==> src/rtl/scp_mem_pkg.sv <==
// Shared constants for the SCP data-memory stage: MMIO address map, STATUS bit layout,
// reset values and the MMIO address decoder used by scp_dmem_mmio.
// Pure declarations, so there is no latency and no backpressure.
package scp_mem_pkg;

   localparam logic [31:0] MMIO_BASE     = 32'h0000_1000;
   localparam logic [31:0] ADDR_TXDATA   = MMIO_BASE + 32'h0;
   localparam logic [31:0] ADDR_STATUS   = MMIO_BASE + 32'h4;
   localparam logic [31:0] ADDR_TIMER    = MMIO_BASE + 32'h8;
   localparam logic [31:0] ADDR_TIMERCMP = MMIO_BASE + 32'hC;

   localparam int ST_EMPTY = 0;
   localparam int ST_FULL  = 1;
   localparam int ST_OVF   = 2;
   localparam int ST_MATCH = 3;

   localparam logic [31:0] TIMERCMP_RST = 32'hFFFF_FFFF;

   typedef enum logic [2:0] {
      TGT_NONE,
      TGT_RAM,
      TGT_TXDATA,
      TGT_STATUS,
      TGT_TIMER,
      TGT_TIMERCMP
   } tgt_e;

   // Decode a word address into an MMIO target; RAM hits are resolved by the caller
   // because the RAM size is a parameter of the top.
   function automatic tgt_e mmio_decode(input logic [29:0] waddr);
      tgt_e t;
      case ({waddr, 2'b00})
         ADDR_TXDATA:   t = TGT_TXDATA;
         ADDR_STATUS:   t = TGT_STATUS;
         ADDR_TIMER:    t = TGT_TIMER;
         ADDR_TIMERCMP: t = TGT_TIMERCMP;
         default:       t = TGT_NONE;
      endcase
      return t;
   endfunction

endpackage

==> src/rtl/scp_sync_fifo.sv <==
// Synchronous FIFO with registered storage; head_o shows the oldest entry (0 when empty).
// Latency: a pushed entry is visible at head_o one cycle after the push edge, no bypass.
// Backpressure: push while full is accepted only if a pop happens the same cycle, else ovf_o pulses.
// Ports: clk/reset (sync, active-high), push_i/data_i write side, pop_i read side,
//        head_o/full_o/empty_o status, ovf_o one-cycle pulse for a dropped push.
module scp_sync_fifo #(
   parameter int WIDTH = 8,
   parameter int DEPTH = 4
) (
   input  logic             clk,
   input  logic             reset,
   input  logic             push_i,
   input  logic             pop_i,
   input  logic [WIDTH-1:0] data_i,
   output logic [WIDTH-1:0] head_o,
   output logic             full_o,
   output logic             empty_o,
   output logic             ovf_o
);

   localparam int PW = $clog2(DEPTH);

   logic [WIDTH-1:0] mem_q [DEPTH];
   logic [PW-1:0]    wr_ptr_q, wr_ptr_d;
   logic [PW-1:0]    rd_ptr_q, rd_ptr_d;
   logic [PW:0]      count_q, count_d;
   logic             push_ok, pop_ok;

   assign full_o  = (count_q == (PW+1)'(DEPTH));
   assign empty_o = (count_q == '0);
   assign pop_ok  = pop_i & ~empty_o;
   // A pop in the same cycle frees the slot, so a push into a full FIFO still lands.
   assign push_ok = push_i & (~full_o | pop_ok);
   assign ovf_o   = push_i & full_o & ~pop_ok;
   assign head_o  = empty_o ? '0 : mem_q[rd_ptr_q];

   always_comb begin
      wr_ptr_d = wr_ptr_q;
      rd_ptr_d = rd_ptr_q;
      count_d  = count_q;
      // Pointers are PW bits wide, so increments wrap modulo DEPTH.
      if (push_ok) wr_ptr_d = wr_ptr_q + PW'(1);
      if (pop_ok)  rd_ptr_d = rd_ptr_q + PW'(1);
      case ({push_ok, pop_ok})
         2'b10:   count_d = count_q + (PW+1)'(1);
         2'b01:   count_d = count_q - (PW+1)'(1);
         default: count_d = count_q;
      endcase
   end

   always_ff @(posedge clk) begin
      if (reset) begin
         wr_ptr_q <= '0;
         rd_ptr_q <= '0;
         count_q  <= '0;
      end else begin
         wr_ptr_q <= wr_ptr_d;
         rd_ptr_q <= rd_ptr_d;
         count_q  <= count_d;
      end
   end

   // Storage is not reset; the emptied pointers make stale contents invisible.
   always_ff @(posedge clk) begin
      if (push_ok && !reset) mem_q[wr_ptr_q] <= data_i;
   end

endmodule

==> src/rtl/scp_dmem_mmio.sv <==
// SCP data-memory stage: word RAM, TX byte FIFO, free-running timer with compare, STATUS register.
// Latency: ReadData is combinational in the access cycle; all writes take effect at the rising edge.
// Backpressure: the core is never stalled; tx_valid/tx_ready drains the FIFO, a push into a full FIFO sets OVF.
// Ports: clk/reset (sync, active-high); MemWrite/ALUResult/WriteData from core; ReadData to core;
//        tx_data/tx_valid/tx_ready byte stream; timer_irq mirrors STATUS.MATCH.
module scp_dmem_mmio
   import scp_mem_pkg::*;
#(
   parameter int RAM_WORDS  = 64,
   parameter int FIFO_DEPTH = 4
) (
   input  logic        clk,
   input  logic        reset,
   input  logic        MemWrite,
   input  logic [31:0] ALUResult,
   input  logic [31:0] WriteData,
   output logic [31:0] ReadData,
   output logic [7:0]  tx_data,
   output logic        tx_valid,
   input  logic        tx_ready,
   output logic        timer_irq
);

   localparam int AW = $clog2(RAM_WORDS);

   logic [31:0]   ram_q [RAM_WORDS];
   logic [AW-1:0] ram_idx;
   logic          ram_hit;
   tgt_e          tgt;

   logic [31:0] timer_q, timer_d;
   logic [31:0] timercmp_q, timercmp_d;
   logic        match_q, match_d;
   logic        ovf_q, ovf_d;
   logic [31:0] status;

   logic wr_ram, wr_tx, wr_status, wr_timer, wr_timercmp;
   logic fifo_full, fifo_empty, fifo_ovf, fifo_pop;
   logic unused_addr_bits;

   // Word access only: the byte-offset bits do not take part in decode.
   assign unused_addr_bits = ^ALUResult[1:0];

   assign ram_idx = ALUResult[AW+1:2];
   assign ram_hit = (ALUResult[31:AW+2] == '0);

   always_comb begin
      tgt = TGT_NONE;
      if (ram_hit) tgt = TGT_RAM;
      else         tgt = mmio_decode(ALUResult[31:2]);
   end

   assign wr_ram      = MemWrite & (tgt == TGT_RAM);
   assign wr_tx       = MemWrite & (tgt == TGT_TXDATA);
   assign wr_status   = MemWrite & (tgt == TGT_STATUS);
   assign wr_timer    = MemWrite & (tgt == TGT_TIMER);
   assign wr_timercmp = MemWrite & (tgt == TGT_TIMERCMP);

   assign fifo_pop = tx_valid & tx_ready;

   scp_sync_fifo #(
      .WIDTH (8),
      .DEPTH (FIFO_DEPTH)
   ) u_tx_fifo (
      .clk     (clk),
      .reset   (reset),
      .push_i  (wr_tx),
      .pop_i   (fifo_pop),
      .data_i  (WriteData[7:0]),
      .head_o  (tx_data),
      .full_o  (fifo_full),
      .empty_o (fifo_empty),
      .ovf_o   (fifo_ovf)
   );

   assign tx_valid  = ~fifo_empty;
   assign timer_irq = match_q;

   always_comb begin
      status           = '0;
      status[ST_EMPTY] = fifo_empty;
      status[ST_FULL]  = fifo_full;
      status[ST_OVF]   = ovf_q;
      status[ST_MATCH] = match_q;
   end

   always_comb begin
      // Compare uses the pre-update counter; a set event outranks a W1C in the same cycle.
      match_d    = (timer_q == timercmp_q) | (match_q & ~(wr_status & WriteData[ST_MATCH]));
      ovf_d      = fifo_ovf | (ovf_q & ~(wr_status & WriteData[ST_OVF]));
      timer_d    = wr_timer ? WriteData : timer_q + 32'd1;
      timercmp_d = wr_timercmp ? WriteData : timercmp_q;
   end

   always_ff @(posedge clk) begin
      if (reset) begin
         timer_q    <= '0;
         timercmp_q <= TIMERCMP_RST;
         match_q    <= 1'b0;
         ovf_q      <= 1'b0;
      end else begin
         timer_q    <= timer_d;
         timercmp_q <= timercmp_d;
         match_q    <= match_d;
         ovf_q      <= ovf_d;
      end
   end

   // RAM contents survive reset; only the store issued during reset is dropped.
   always_ff @(posedge clk) begin
      if (wr_ram && !reset) ram_q[ram_idx] <= WriteData;
   end

   always_comb begin
      case (tgt)
         TGT_RAM:      ReadData = ram_q[ram_idx];
         TGT_STATUS:   ReadData = status;
         TGT_TIMER:    ReadData = timer_q;
         TGT_TIMERCMP: ReadData = timercmp_q;
         default:      ReadData = '0;
      endcase
   end

endmodule

==> config.mk <==
export PLATFORM = ihp-sg13g2
export DESIGN_NAME = scp_dmem_mmio
export DESIGN_NICKNAME = d
export VERILOG_FILES = /design/src/rtl/scp_mem_pkg.sv /design/src/rtl/scp_sync_fifo.sv /design/src/rtl/scp_dmem_mmio.sv
export SDC_FILE = /design/constraint.sdc
export NUM_CORES = 2
export LEC_CHECK = 0
export ABC_AREA = 0
export ABC_CLOCK_PERIOD_IN_PS = 2100
export BUFFER_PORTS_ARGS = -buffer_cell sg13g2_buf_4
export CELL_PAD_IN_SITES_DETAIL_PLACEMENT = 1
export CELL_PAD_IN_SITES_GLOBAL_PLACEMENT = 2
export CORE_MARGIN = 20
export CORE_UTILIZATION = 42
export DETAILED_ROUTE_END_ITERATION = 8
export GPL_ROUTABILITY_DRIVEN = 0
export PLACE_DENSITY_LB_ADDON = 0.1
export SYNTH_ARGS = -nofsm -noshare
export SYNTH_HDL_FRONTEND = slang
export SYNTH_HIERARCHICAL = 1
export SYNTH_SLANG_ARGS = --single-unit
==> constraint.sdc <==
create_clock -name clk -period 2.1 [get_ports clk]
set_input_delay 0.42 -clock clk [delete_from_list [all_inputs] [get_ports clk]]
set_output_delay 0.42 -clock clk [all_outputs]
set_load 0.1 [all_outputs]
==> summary.md <==
| Metric | Value |
|---|---|
| Mapped cell area | 189,000 sq um |
| CORE AREA | 445,000 sq um |
| Final Util | 55.1% |
| Routed Antenna Nets | 0 |
| Setup WS post-layout | -769 ps |
| CP endpoint kind | output pin |
| Worst hold slack | 207 ps |
| Crit path max-delay cell type | nand3_1 |
| Cell count after synthesis | 8,191 |
| Worst endpoint required time | 1680 ps |
| Flops & latches, synth | 2,155 |
| H-tree Lvls | 6 |
| Max Transition Viols Final | 0 |
| Clk_skew | 11.8 ps |
| Cts bufs inserted | 351 |
| RSZ-0062 raised after global routing | true |
| Register share of total power | 54.8% |
| Vias | 71,560 |
| TritonCTS clock tree | built |
| Most common cell after layout, fill and taps aside | tiehi |
| Failing checks | fanout limit, setup timing |
| Register area share after synthesis | 56.0% |
| Period utilization | 137% |
| Post-detail-place hpwl | 374,000 um |
| Net switching power of the design | 16.4 mW |
| Vias in the first global route | 78,290 |
| Warnings from Yosys | 4 |
| Type of the worst setup path | primary input to output pin |
| Area delta synth->final | 30.3% |
| HP Class | primary input to register |
| Max-slew headroom | 80.2% |
| GRT Overall Usage | 12.1% |
| Clock sink count | 2,155 |
| Worst EP arrival | 2450 ps |
| Die H | 710 um |
| Reg clk slew, reported paths | 30 ps |
| Die width | 710 um |
| Worst-skew pair later-pin latency | 460 ps |
| Share of layout cells above drive strength 1 | 15.3% |
| Tap cells | 0 |
| Synth Flop Type | dfrbpq_1 |
| Max-fanout violation count | 1 |
| IO Port Bufs | 107 |
| Cell Int Power | 84.8 mW |
| Startpoint type of the worst setup path | primary input |
| Row count | 176 |
| FMAX | 349 MHz |
| Max IR drop VDD | 17,900 uV |
| # DRC | 0 |
| Final WL | 488,000 um |
| Worst-margin pin slew | 496 ps |
| Power per cell area | 412 nW/um^2 |
| Final Hold Vio Count | 0 |
| Initial antenna violation count | 14 |
| Final-report setup violation count | 32 |
| Global-route wire length before repair | 688,000 um |
| Largest net degree at the start of global routing | 17 |
| Vias/cell | 6.00 |
| Drt pass-1 iters | 5 |
| Switching part of the total power | 16.2% |
| Die area | 504,000 sq um |
| Worst Reg-to-Reg Cells | 7 |
| Status | finished, violations left |
| CP max FO | 8 |
| Root Buffer | buf_16 |
| CTS Buffer Depth | 4 |
| Average cell area after synthesis | 23.0 sq um |
| Initial Utilization | 42.3% |
| Max_cap viols | 0 |
| DR WL/cell | 40.9 um |
| Worst path cell trace | buf_16, buf_16, buf_1, buf_8, nand2b_1, o21ai_1, a221oi_1, buf_2, a22oi_1, nand3_1, buf_4, nor3_2, buf_4, o21ai_1, buf_8 |
| Io pins | 110 |
| Area after DPL | 222,000 sq um |
| Clock Power Share | 40.4% |
| Final Cell Area | 246,000 sq um |
| Hold depth | 2 |
| Unique masters post-synth | 37 |
| Fin crit period | 2870 ps |
| Power share of the combinational group | 4.8% |
| Final nets | 11,942 |
| Most frequent cells in the layout | tiehi (2,155), dfrbpq_1 (2,148), mux2_1 (2,132), o21ai_1 (827), buf_1 (782) |
| Global route overflow | 0 |
| CP max stage delay | 340 ps |
| Iteration-0 DRC count of the detailed router | 3,543 |
| Leakage | 13,600 nW |
## repair_timing
| action | in CTS | in global routing |
|---|---|---|
| setup buffers | 108 | 64 |
| hold buffers | 1 | 0 |
| pin swaps | 209 | 144 |
| hold endpoints to repair | 1 | 0 |
| gates resized for setup | 379 | 146 |
| endpoints found under the setup margin | 40 | 38 |
## Yosys cell counts (3+ instances only)
| master | n | area (sq um) |
|---|---|---|
| dfrbpq_1 | 2155 | 106000 |
| mux2_1 | 2135 | 38700 |
| o21ai_1 | 827 | 7500 |
| nand2b_1 | 720 | 6530 |
| a22oi_1 | 346 | 3750 |
| buf_1 | 319 | 2320 |
| buf_2 | 276 | 2500 |
| buf_8 | 206 | 4860 |
| nand3_1 | 198 | 1800 |
| mux4_1 | 154 | 5870 |
| buf_4 | 151 | 2190 |
| nor2_1 | 147 | 1070 |
| nand2_1 | 86 | 624 |
| a21oi_1 | 75 | 680 |
| a221oi_1 | 72 | 1050 |
| and2_1 | 61 | 553 |
| nor3_1 | 54 | 490 |
| xnor2_1 | 51 | 740 |
| nor2b_1 | 48 | 435 |
| nand4_1 | 27 | 294 |
| inv_1 | 18 | 98.0 |
| xor2_1 | 15 | 218 |
| and3_1 | 9 | 114 |
| or2_1 | 9 | 81.6 |
| nor4_1 | 7 | 76.2 |
| nor4_2 | 6 | 131 |
| nand3b_1 | 3 | 38.1 |
## area by class of cell
class / instances / area, sq um
antenna: 4 / 21.8
clock buffer: 394 / 17900
fill: 25883 / 200000
inverter: 20 / 138
multi-input combinational: 5062 / 71300
sequential: 2155 / 106000
tie: 2155 / 15600
timing repair buffer: 2129 / 35100
## registers in the layout, summed over array words and instances, names as in the netlist, named ones only
name	count
ram_q	2048
timer_q	32
timercmp_q	32
u_tx_fifo/mem_q	32
u_tx_fifo/count_q	3
u_tx_fifo/rd_ptr_q	2
u_tx_fifo/wr_ptr_q	2
ovf_q	1
timer_irq	1
## cell families (layout without fill, tap and decap cells)
kind of cell    after synthesis  count (layout)  synth area share (%)
simple gates               1385            1385                  6.56
compound gates             1322            1322                  6.90
other cells                   2            2159               0.00770
flops                      2155            2155                  56.0
xor+xnor                     66              66                 0.508
mux                        2289            2289                  23.7
buf+inv                     972            2543                  6.36
## metal layers
layer	vias up	global-route usage, %	wire (um)
Metal1	36392	-	-
Metal2	34257	29.7	266000
Metal3	906	19.5	213000
Metal4	5	0.163	8810
Metal5	-	0	71
## critical path: cells and delay by family
family          cells  cell delay (ps)
simple gates        3              570
compound gates      4              530
buf+inv             8              920
## final timing paths
path | end | slack [ps] | from
setup / recovery | ReadData[20] | -770 | ALUResult[2]
hold / removal | ram_q[19][22]$_DFFE_PP_ | 210 | WriteData[22]
setup reg to reg | timer_q[31]$_SDFF_PP0_ | 140 | timer_q[2]$_SDFF_PP0_
hold reg to reg | ram_q[51][29]$_DFFE_PP_ | 310 | ram_q[51][29]$_DFFE_PP_
## per-stage QoR
stage               power, mW  setup slack, ps  instances  TNS (ps)
finish                    101             -769      11919    -17360
global route              103            -1000      11915    -23940
CTS                       101             -945      11872    -21310
detailed placement       60.3            -1300      11394   -332770
global placement         60.2            -1230      11389   -313550
floorplan                58.3             -275      10344     -8040
## power groups by stage
stage | Clock (mW) | Sequential, mW | Combinational (mW)
6_report | 40.9 | 55.5 | 4.84
4_1_cts | 41.0 | 55.5 | 4.65
2_1_floorplan | 0 | 56.0 | 2.35
3_5_place_dp | 0 | 56.0 | 4.29
3_3_place_gp | 0 | 56.0 | 4.25
5_1_grt | 42.6 | 55.5 | 5.26
No activity file was read; power rests on OpenSTA's default activity.
